`src/rtl/seq_target_ctrl.sv`:
```
// seq_target_ctrl: programmable sensor-sequence targeting controller.
//
// Detects PREAMBLE_LEN consecutive preamble samples, then gate A, then
// gate B, then HITS hit samples within a WINDOW-cycle hunt window. On
// detection it raises fire_req and holds it until the actuator
// acknowledges (or an abort arrives). An acknowledged fire bumps a
// saturating counter and enters a COOLDOWN-cycle lockout.
//
// Ports:
//   clk, rst_n          clock, asynchronous active-low reset
//   enable              detector enable (low forces IDLE except in cooldown)
//   sensor_in           one sensor sample per cycle
//   *_code              runtime-programmable codes, held stable while busy
//   fire_ack            actuator acknowledge, only honoured in FIRE
//   fire_req            fire request, held until ack/abort
//   busy                state != IDLE
//   timeout, aborted    single-cycle status pulses
//   fire_count          acknowledged fires, saturating
//   state_o             current FSM state (debug)
//
// Handshake: fire_req is a level held high from the detection edge; the
// transfer completes on the first clock edge where fire_req && fire_ack,
// after which fire_req drops. fire_ack while fire_req is low is ignored.
module seq_target_ctrl #(
  parameter int SW           = 3,
  parameter int PREAMBLE_LEN = 2,
  parameter int HITS         = 2,
  parameter int WINDOW       = 16,
  parameter int COOLDOWN     = 4,
  parameter int FCW          = 8
) (
  input  logic          clk,
  input  logic          rst_n,
  input  logic          enable,
  input  logic [SW-1:0] sensor_in,
  input  logic [SW-1:0] preamble_code,
  input  logic [SW-1:0] gate_a_code,
  input  logic [SW-1:0] gate_b_code,
  input  logic [SW-1:0] hit_code,
  input  logic [SW-1:0] abort_code,
  input  logic          fire_ack,
  output logic          fire_req,
  output logic          busy,
  output logic          timeout,
  output logic          aborted,
  output logic [FCW-1:0] fire_count,
  output logic [2:0]    state_o
);

  typedef enum logic [2:0] {
    S_IDLE     = 3'd0,
    S_PREAMBLE = 3'd1,
    S_GATE_A   = 3'd2,
    S_GATE_B   = 3'd3,
    S_HUNT     = 3'd4,
    S_FIRE     = 3'd5,
    S_COOLDOWN = 3'd6
  } state_e;

  localparam int PW = $clog2(PREAMBLE_LEN) + 1;
  localparam int HW = $clog2(HITS) + 1;
  localparam int WW = $clog2(WINDOW) + 1;
  localparam int CW = $clog2(COOLDOWN + 1) + 1;
  // Last cooldown count; only reachable when COOLDOWN > 0.
  localparam int CD_LAST = (COOLDOWN > 0) ? COOLDOWN - 1 : 0;

  state_e         state_q, state_d;
  logic [PW-1:0]  pre_cnt_q, pre_cnt_d;
  logic [HW-1:0]  hit_cnt_q, hit_cnt_d;
  logic [WW-1:0]  win_cnt_q, win_cnt_d;
  logic [CW-1:0]  cd_cnt_q, cd_cnt_d;
  logic           fire_req_q, fire_req_d;
  logic           busy_q, busy_d;
  logic           timeout_q, timeout_d;
  logic           aborted_q, aborted_d;
  logic [FCW-1:0] fire_count_q, fire_count_d;
  logic           fire_inc;
  logic           is_abort;

  assign is_abort = (sensor_in == abort_code);

  // State register and registered outputs.
  always_ff @(posedge clk or negedge rst_n) begin
    if (!rst_n) begin
      state_q      <= S_IDLE;
      pre_cnt_q    <= '0;
      hit_cnt_q    <= '0;
      win_cnt_q    <= '0;
      cd_cnt_q     <= '0;
      fire_req_q   <= 1'b0;
      busy_q       <= 1'b0;
      timeout_q    <= 1'b0;
      aborted_q    <= 1'b0;
      fire_count_q <= '0;
    end else begin
      state_q      <= state_d;
      pre_cnt_q    <= pre_cnt_d;
      hit_cnt_q    <= hit_cnt_d;
      win_cnt_q    <= win_cnt_d;
      cd_cnt_q     <= cd_cnt_d;
      fire_req_q   <= fire_req_d;
      busy_q       <= busy_d;
      timeout_q    <= timeout_d;
      aborted_q    <= aborted_d;
      fire_count_q <= fire_count_d;
    end
  end

  // Next-state logic. Priority: enable low, then abort, then normal flow.
  always_comb begin
    state_d   = state_q;
    pre_cnt_d = pre_cnt_q;
    hit_cnt_d = hit_cnt_q;
    win_cnt_d = win_cnt_q;
    cd_cnt_d  = cd_cnt_q;
    timeout_d = 1'b0;
    aborted_d = 1'b0;
    fire_inc  = 1'b0;
    if (!enable && state_q != S_COOLDOWN) begin
      state_d   = S_IDLE;
      pre_cnt_d = '0;
      hit_cnt_d = '0;
      win_cnt_d = '0;
    end else if (is_abort && state_q inside {S_PREAMBLE, S_GATE_A, S_GATE_B,
                                             S_HUNT, S_FIRE}) begin
      state_d   = S_IDLE;
      pre_cnt_d = '0;
      hit_cnt_d = '0;
      win_cnt_d = '0;
      aborted_d = 1'b1;
    end else begin
      unique case (state_q)
        S_IDLE: begin
          if (sensor_in == preamble_code) begin
            pre_cnt_d = PW'(1);
            state_d   = (PREAMBLE_LEN == 1) ? S_GATE_A : S_PREAMBLE;
          end
        end
        S_PREAMBLE: begin
          if (sensor_in == preamble_code) begin
            pre_cnt_d = pre_cnt_q + PW'(1);
            if (pre_cnt_q + PW'(1) == PW'(PREAMBLE_LEN)) state_d = S_GATE_A;
          end else begin
            // A mismatch never re-arms on the same sample.
            pre_cnt_d = '0;
            state_d   = S_IDLE;
          end
        end
        S_GATE_A: state_d = (sensor_in == gate_a_code) ? S_GATE_B : S_IDLE;
        S_GATE_B: begin
          if (sensor_in == gate_b_code) begin
            state_d   = S_HUNT;
            win_cnt_d = '0;
            hit_cnt_d = '0;
          end else begin
            state_d = S_IDLE;
          end
        end
        S_HUNT: begin
          win_cnt_d = win_cnt_q + WW'(1);
          // A completing hit on the last window cycle wins over timeout.
          if (sensor_in == hit_code && hit_cnt_q + HW'(1) == HW'(HITS)) begin
            hit_cnt_d = hit_cnt_q + HW'(1);
            state_d   = S_FIRE;
          end else if (win_cnt_q == WW'(WINDOW - 1)) begin
            state_d   = S_IDLE;
            timeout_d = 1'b1;
          end else if (sensor_in == hit_code) begin
            hit_cnt_d = hit_cnt_q + HW'(1);
          end
        end
        S_FIRE: begin
          if (fire_ack) begin
            fire_inc = 1'b1;
            cd_cnt_d = '0;
            state_d  = (COOLDOWN == 0) ? S_IDLE : S_COOLDOWN;
          end
        end
        S_COOLDOWN: begin
          if (cd_cnt_q == CW'(CD_LAST)) state_d = S_IDLE;
          else                          cd_cnt_d = cd_cnt_q + CW'(1);
        end
        default: state_d = S_IDLE;
      endcase
    end
  end

  // Output logic: registered outputs follow the next state.
  always_comb begin
    fire_req_d   = (state_d == S_FIRE);
    busy_d       = (state_d != S_IDLE);
    fire_count_d = fire_count_q;
    if (fire_inc && fire_count_q != {FCW{1'b1}}) fire_count_d = fire_count_q + FCW'(1);
  end

  assign fire_req   = fire_req_q;
  assign busy       = busy_q;
  assign timeout    = timeout_q;
  assign aborted    = aborted_q;
  assign fire_count = fire_count_q;
  assign state_o    = state_q;

endmodule

```
`config.mk`:
```
export PLATFORM = asap7
export DESIGN_NAME = seq_target_ctrl
export DESIGN_NICKNAME = d
export VERILOG_FILES = /design/src/rtl/seq_target_ctrl.sv
export SDC_FILE = /design/constraint.sdc
export NUM_CORES = 1
export LEC_CHECK = 0
export CAP_MARGIN = 20
export CELL_PAD_IN_SITES_DETAIL_PLACEMENT = 0
export CELL_PAD_IN_SITES_GLOBAL_PLACEMENT = 1
export CORE_AREA = 1 1 9.3 12.8
export CORNER = TC
export DETAILED_ROUTE_END_ITERATION = 8
export DIE_AREA = 0 0 10.3 13.8
export DONT_BUFFER_PORTS = 1
export PLACE_DENSITY_LB_ADDON = 0.1
export SYNTH_ARGS = -nofsm -noshare
export SYNTH_HDL_FRONTEND = slang
export SYNTH_SLANG_ARGS = --single-unit
export TNS_END_PERCENT = 10
```
`constraint.sdc`:
```
# times in ps, capacitances in fF
create_clock -name clk -period 360 [get_ports clk]
set_clock_uncertainty 5 [all_clocks]
set_input_delay 72 -clock clk [delete_from_list [all_inputs] [get_ports clk]]
set_output_delay 72 -clock clk [all_outputs]
set_load 2 [all_outputs]
```
; ---- Yosys cells after proc, flatten, opt, wreduce, memory -nomap -nowiden
; Index checks and enable logic that the tools add are counted.
[totals]
ff_bits = 28
out_inout_bits = 15
inputBits = 22
elab_cells = 98
[classes]
bitwise = 2
n_reduce_logical = 15
muxes = 42
eq_ne = 24
n_addsub = 5
[op_table]
columns = operator, n
row1 = 2-to-1 mux 3 bit, 10
row2 = 2-to-1 mux 2 bit, 11
row3 = one-hot mux 3 bit (7 select lines), 1
row4 = equality test 3 bit, 5
row5 = 2-to-1 mux 5 bit, 3
row6 = equality test 3 bit (second input constant), 4
row7 = 2-to-1 mux 1 bit, 11
row8 = one-hot mux 5 bit (2 select lines), 1
row9 = adder 8 x 1 -> 8 bit (second input constant), 1
row10 = 2-to-1 mux 4 bit, 2
row11 = != test 8 bit (second input constant), 1
row12 = one-hot mux 2 bit (2 select lines), 2
row13 = one-hot mux 4 bit (2 select lines), 1
row14 = nonzero test 4 bit, 2
row15 = equality test 3 x 2 -> 1 bit (second input constant), 2
row16 = adder 5 x 1 -> 5 bit (second input constant), 1
row17 = equality test 5 x 4 -> 1 bit (second input constant), 1
row18 = != test 5 x 2 -> 1 bit (second input constant), 1
row19 = != test 5 bit (second input constant), 1
row20 = AND reduction 5 bit, 1
row21 = nonzero test 5 bit, 1
row22 = adder 2 x 1 -> 2 bit (second input constant), 2
row23 = adder 4 x 1 -> 4 bit (second input constant), 1
row24 = equality test 2 bit (second input constant), 2
row25 = other kinds (14), 20

; ---- Longest topological paths before layout
; Gate-level depths: netlist of the first run.
[logic_depth]
word_depth = 8
ltp_mapped = 7
depth_no_buf = 5

; ---- Least setup slack after synthesis of the first run
; Ideal clock, no wire load.
[synth_path]
kind = reg2reg
from = reg state_q[1], in the netlist state_o[1]
to = reg cd_cnt_q[2]
setup_time_ps = 28.3
required_time_ps = 326.7
period_less_slack_ps = 304.9
path_buffers = 1
path_stages_with_launch = 7
setup_slack_ps = 55.1
arrival_ps = 271.6
cell_sequence = DFFASRHQNx1 -> AND2x4 -> AO222x2 -> OA31x2 -> BUFx6f -> OA211x2 -> OAI21x1
[synth_via]
elab_chain_len = 5
word_cells_on_any_way = 17
classes_between = eq/ne: 9 / mux: 1 / bitwise: 2 / reduce/logical: 5
[synth_lines]
columns = element, line_no
row1 = from (decl), 67  ; state_e state_q, state_d;
row2 = from (signal assigned), 96  ; state_q <= state_d;
row3 = "equality test 3 x 1 -> 1 bit, or another cell as far along", 124  ; end else if (is_abort && state_q inside {S_PREAMBLE, S_GATE_A, S_GATE_B,
row4 = nonzero test 5 bit, 124
row5 = logical AND 1 bit, 124
row6 = NOT 1 bit (no line), --
row7 = AND reduction 5 bit (no line), --
row8 = to (signal assigned), 100  ; cd_cnt_q <= cd_cnt_d;
row9 = to (decl), 71  ; logic [CW-1:0] cd_cnt_q, cd_cnt_d;
; Several ways; a longest one is shown, not always the timed one.
; A chain may end at the register's enable or synchronous reset.

; ---- Worst setup path in the final report of the first run
[layout_path]
from = reg state_q[1], in the netlist state_o[1]
to = reg cd_cnt_q[1]
; Same word-level chain as after synthesis.

==> results of run 1 <==
state kept, by name, indices dropped and copies added (netlist names):
name / flops
fire_count: 8
win_cnt_q: 5
cd_cnt_q: 4
state_o: 3
hit_cnt_q: 2
pre_cnt_q: 2
aborted: 1
busy: 1
fire_req: 1
timeout: 1
kinds of logic after synthesis:
family	Yosys count
buffers and inverters	42
other	1
flip-flops	28
AND/OR/NAND/NOR	75
XOR/XNOR	20
AO/OA/AOI/OAI	38
layout make-up:
| class | instances | area (um2) |
|---|---|---|
| sequential | 28 | 10.6 |
| timing repair buffer | 3 | 0.248 |
| multi-input combinational | 133 | 15.2 |
| tap | 86 | 2.51 |
| fill | 484 | 64.2 |
| inverter | 35 | 1.56 |
| tie | 28 | 1.22 |
| clock buffer | 3 | 0.306 |
cell usage in the layout (no fill, tap or decap), types with 3 or more instances in the layout:
cell,Yosys,final
AND2x2,11,11
AND3x1,16,16
AND4x1,8,8
AND4x2,3,3
AND5x1,3,3
AO21x1,7,7
AO221x1,3,3
AOI21x1,4,4
BUFx4,0,3
DFFASRHQNx1,28,28
INVx1,33,33
NAND2x1,8,8
NOR2x1,7,7
OA211x2,4,4
OA21x2,6,6
OA31x2,3,3
OAI21x1,4,4
OR3x1,7,7
OR4x1,4,4
TIEHIx1,1,28
XNOR2x2,17,17
XOR2x2,3,3
routing by layer:
metal	vias to the layer above	GRT usage [%]	wire, um
M7	-	0	0
M6	0	0	0
M5	0	1.47	9
M4	11	2.54	60
M3	77	10.9	297
M2	1048	10.2	213
M1	726	-	-
through the flow:
stage               setup slack, ps  hold WS (ps)  power, mW
finish                         34.3          9.55      0.128
global placement               40.0          46.4     0.0857
CTS                            33.4          7.93      0.130
floorplan                      55.1          45.8     0.0856
detailed placement             35.5          46.5     0.0858
global route                   24.6          6.24      0.134
critical path, delay by kind of cell, from the launching register on:
| kind | cells | cell delay (ps) |
|---|---|---|
| flops | 1 | 89 |
| compound gates | 4 | 182 |
| simple gates | 1 | 31 |
worst min path at each step:
stage / slack (ps) / endpoint / cells after the start / from
3_3_place_gp: 46 / pre_cnt_q[0] / 0 / rst_n
3_5_place_dp: 47 / pre_cnt_q[0] / 0 / rst_n
6_report: 10 / aborted / 2 / enable
2_1_floorplan: 46 / aborted / 0 / rst_n
4_1_cts: 8 / aborted / 2 / enable
5_1_grt: 6 / aborted / 2 / enable
where the power goes:
group | switching, mW | internal (mW)
logic | 0.0113 | 0.0103
clock network | 0.0274 | 0.0154
registers | 0.000850 | 0.0629
what timing repair did:
item	in CTS	in global routing
hold endpoints to repair	28	0
gates resized for setup	0	0
setup endpoints to repair	0	0
hold buffers	1	0
==> summary.txt, run 1 <==
CP Launch Point: state_o[1]
Grt ovf: 0
Nature of the critical path endpoint: flop
PD cells: 4040 nW/um2
GR Util All Layers: 5.15%
Worst R2R End: cd_cnt_q[1]
Routed WL: 580 um
Design area: 31.7 um2
FF-to-FF Start: state_o[1]
Ys Warns: 1
Adder-Cell Fraction of Synth Area: 0%
I/O Pins: 37
First-pass GRT wire length: 921 um
Required time worst endpoint: 393 ps
HPWL Detailed: 453 um
Inserted Diodes: 0
Die X: 10.3 um
Vias in the first global route: 1780
Compound-gate portion of the synthesized area: 17.0%
Yosys top cell by area: DFFASRHQNx1
RD Place Congestion: 0.534
CP max stage cell: DFFASRHQNx1
Final Hold Viols: 0
Critical path endpoint: cd_cnt_q[1]
Remaining routing DRC violations: 0
Vias/cell: 5.89
Kind of critical path: flop to flop
Row count: 43
DR iter-0 viols: 55
RSZ-0062 raised after global routing: false
Die H: 13.8 um
CP Max Fanout: 14
CP Data Arrival Time: 359 ps
Final min period: 326 ps
Fin nets: 254
CP cell instances: NOR2x2 -> OA211x2 -> AO21x1 -> OA211x2 -> OAI22x1
Fmax: 3070 MHz
CTS max path bufs: 2
Placed instance area: 31.3 um2
Period Utilization, post-route: 90.5%
Initial core utilization: 29.4%
Post-Syn Area per Cell: 0.138 um2
PortBufs: 0
Leak: 23.9 nW
Core area: 95.9 um2
Count leader, synth: INVx1
Cell Area, Synth: 28.2 um2
Setup-failing EPs final: 0
ANT nets after route: 0
Ys flop type: DFFASRHQNx1
Skew-Pair Late Insertion Delay: 55 ps
Hold Crit Class: primary input to flop
Seq/Total Area, Yosys: 37.7%
Drt first pass iters: 2
Share of cells above drive strength 1: 27.4%
Synth Instances: 204
Yosys reg bits: 28
Post-layout util: 33.0%
Max incr delay on CP: 89 ps
Post-synth cell types: 39
CP most frequent cell: OA211x2
Postcts setup bufs: 0
Syn-to-layout area delta: 12.5%
CTS tree: done
Setup TNS: 0 ps
Clk pin slew, worst setup/hold paths: 29 ps
Post-Layout Cell Count: 316
Top area cells in the synthesized netlist: DFFASRHQNx1, XNOR2x2, INVx1, AND3x1, AND2x2
Root buf cell: BUFx4
Outcome: completed
Fin. max-slew vios: 0
Ys async rst share: 100%
XOR/XNOR Fraction of Synth Area: 11.4%
Number of max-cap violations: 0
FF-to-FF path depth: 5
H-tree depth: 1
Via count: 1862
R2r setup slk: 34 ps
Peak supply drop: 1500 uV
# clock sinks: 28
Post-synthesis simple-gate area fraction: 25.7%
Worst-Margin Slew: 129 ps
Die ar.: 142 um2
Share of the synthesized area in the top cell type: 37.7%
Critical Path Start Type: flop
Placed instance count: 312
Largest net degree at the start of global routing: 29
Routed len/inst: 1.84 um
Largest family of logic cells by synthesized area: simple AND/OR/NAND/NOR gates
Most frequent cells after synthesis: INVx1, DFFASRHQNx1, XNOR2x2
Max transition margin: 59.8%
CTS buffer count: 3
Note: power is estimated with default switching activity, not from simulation.
==> run 2, diff against run 1 <==
- clock period: 360 -> 330 ps (I/O delays scaled with it)
==> run 2 against run 1 <==
  * Power grew 18%
  * Setup slack lost 5.8 ps
  * Die area is the same
  * Global-route usage shrank 0.091 points
  * Largest cell class unchanged
  * Combinational power grew 11%
  * Routed wire length shrank 3.4%
==> summary.txt, run 2 (synthesis results as in run 1) <==
Outcome: completed
Routed len/inst: 1.73 um (-5.5%)
Placed instance area: 31.8 um2 (+1.7%)
Inserted Diodes: 0 (unchanged)
Initial core utilization: 29.4% (unchanged)
Skew-Pair Late Insertion Delay: 56 ps (about the same)
CTS buffer count: 3 (unchanged)
Die H: 13.8 um (unchanged)
Number of max-cap violations: 0 (unchanged)
Setup-failing EPs final: 0 (unchanged)
CP Max Fanout: 18 (+4)
Drt first pass iters: 3 (+1)
Final min period: 302 ps (-24.2 ps)
Max transition margin: 59.7% (about the same)
Filler cells: 504 (+4.1%)
HPWL Detailed: 445 um (-1.8%)
Share of cells above drive strength 1: 30.0% (+2.6 points)
Fin. max-slew vios: 0 (unchanged)
Required time worst endpoint: 365 ps (-28 ps)
Register Area: 10.6 um2 (unchanged)
RSZ-0062 raised after global routing: false
Vias/cell: 5.75 (-2.4%)
CP max stage cell: DFFASRHQNx1
RD Place Congestion: 0.525 (-1.7%)
Final Hold Viols: 0 (unchanged)
Hold Crit Class: primary input to flop
CP cell instances: AND2x4 -> AO222x2 -> OA31x2 -> OA211x2 -> OAI21x1
Row count: 43 (unchanged)
Multi-input gate area: 15.3 um2 (about the same)
Critical Path Start Type: flop
Worst-Margin Slew: 129 ps (+0.178 ps)
Routed WL: 560 um (-3.4%)
I/O Pins: 37 (unchanged)
CTS tree: done
Leading cell type in the layout, fill and taps excluded: INVx1
Largest net degree at the start of global routing: 29 (unchanged)
Core area: 95.9 um2 (unchanged)
Clk pin slew, worst setup/hold paths: 29 ps (about the same)
Grt ovf: 0 (unchanged)
GR Util All Layers: 5.06% (-0.091 points)
First-pass GRT wire length: 923 um (+0.22%)
Die ar.: 142 um2 (unchanged)
PD cells: 4650 nW/um2 (+15%)
Period Utilization, post-route: 91.4% (+0.89 points)
Die X: 10.3 um (unchanged)
Root buf cell: BUFx4
Vias in the first global route: 1878 (+5.5%)
Syn-to-layout area delta: 15.0%
Peak supply drop: 1510 uV (+0.76%)
DR iter-0 viols: 47 (-15%)
Fin nets: 260 (+2.4%)
Setup TNS: 0 ps (unchanged)
Nature of the critical path endpoint: flop
Via count: 1857 (-0.27%)
Leak: 25.4 nW (+6.3%)
CTS max path bufs: 2 (unchanged)
Kind of critical path: flop to flop
CP Data Arrival Time: 336 ps (-23 ps)
Commonest non-fill, non-tap cells in the layout: INVx1, DFFASRHQNx1, TIEHIx1
# clock sinks: 28 (unchanged)
Fmax: 3320 MHz (+8.0%)
Remaining routing DRC violations: 0 (unchanged)
ANT nets after route: 0 (unchanged)
H-tree depth: 1 (unchanged)
Max reg flops: 8 (unchanged)
PortBufs: 0 (unchanged)
Design area: 32.4 um2 (+2.3%)
Max incr delay on CP: 79 ps (-10 ps)
==> run 2: changes by cell type in the layout (fill, tap and decap cells not counted), sizes merged <==
| cell | change |
|---|---|
| BUF | +7 |
==> run 2: stage by stage <==
step | instances | hold slack [ps] | total power, mW | setup slack, ps | utilization [%]
after CTS | 323 | 2.42 | 0.153 | 9.39 | 33.8
after global routing | 323 | 1.07 | 0.157 | 18.1 | 33.8
final | 323 | 2.85 | 0.151 | 28.5 | 33.8
after global placement | 318 | 40.3 | 0.0936 | 15.6 | 33.2
after detailed placement | 318 | 40.5 | 0.0936 | 14.2 | 33.2
after floorplan | 231 | 39.8 | 0.0934 | 25.1 | -
==> run 2: area by class of cell <==
type | count | share of cell area, %
Inverter | 35 | 4.81
Multi-Input combinational cell | 133 | 47.1
Timing Repair Buffer | 9 | 2.38
Clock buffer | 4 | 1.48
Tie cell | 28 | 3.78
Sequential cell | 28 | 32.7
Tap cell | 86 | 7.74
==> run 2: final timing paths <==
path,from,end,slack [ps],cells past startpoint
setup reg to reg,state_o[1],cd_cnt_q[2],28,5
min in group asynchronous,rst_n,state_o[0],19,1
max in group asynchronous,rst_n,win_cnt_q[2],270,1
hold reg to reg,fire_count[7],fire_count[7],59,1
setup / recovery,state_o[1],cd_cnt_q[2],28,5
hold / removal,enable,aborted,3,2
==> run 2: per-layer routing <==
layer / wire, um / GRT usage [%] / part of all wire [%]
M2: 211 / 10.2 / 38
M3: 282 / 10.6 / 50
M4: 55 / 2.45 / 9.8
M5: 10 / 1.44 / 1.8
M6: 0 / 0 / 0
M7: 0 / 0 / 0
==> run 2: report_power, final <==
group          switching, mW  internal (mW)
clock                 0.0309         0.0268
sequential          0.000490         0.0686
combinational         0.0127         0.0112
total                 0.0441          0.107
==> run 2: timing repair <==
item	in CTS	in global routing
setup buffers	0	0
hold buffers	1	0
setup endpoints to repair	0	2
hold endpoints to repair	28	0
gates resized for setup	0	1
==> run 2: critical path, delay by kind of cell, from the launching register on <==
family / cells / cell delay, ps
DFF: 1 / 79
AOI/OAI and AO/OA: 4 / 163
and+or+nand+nor: 1 / 34
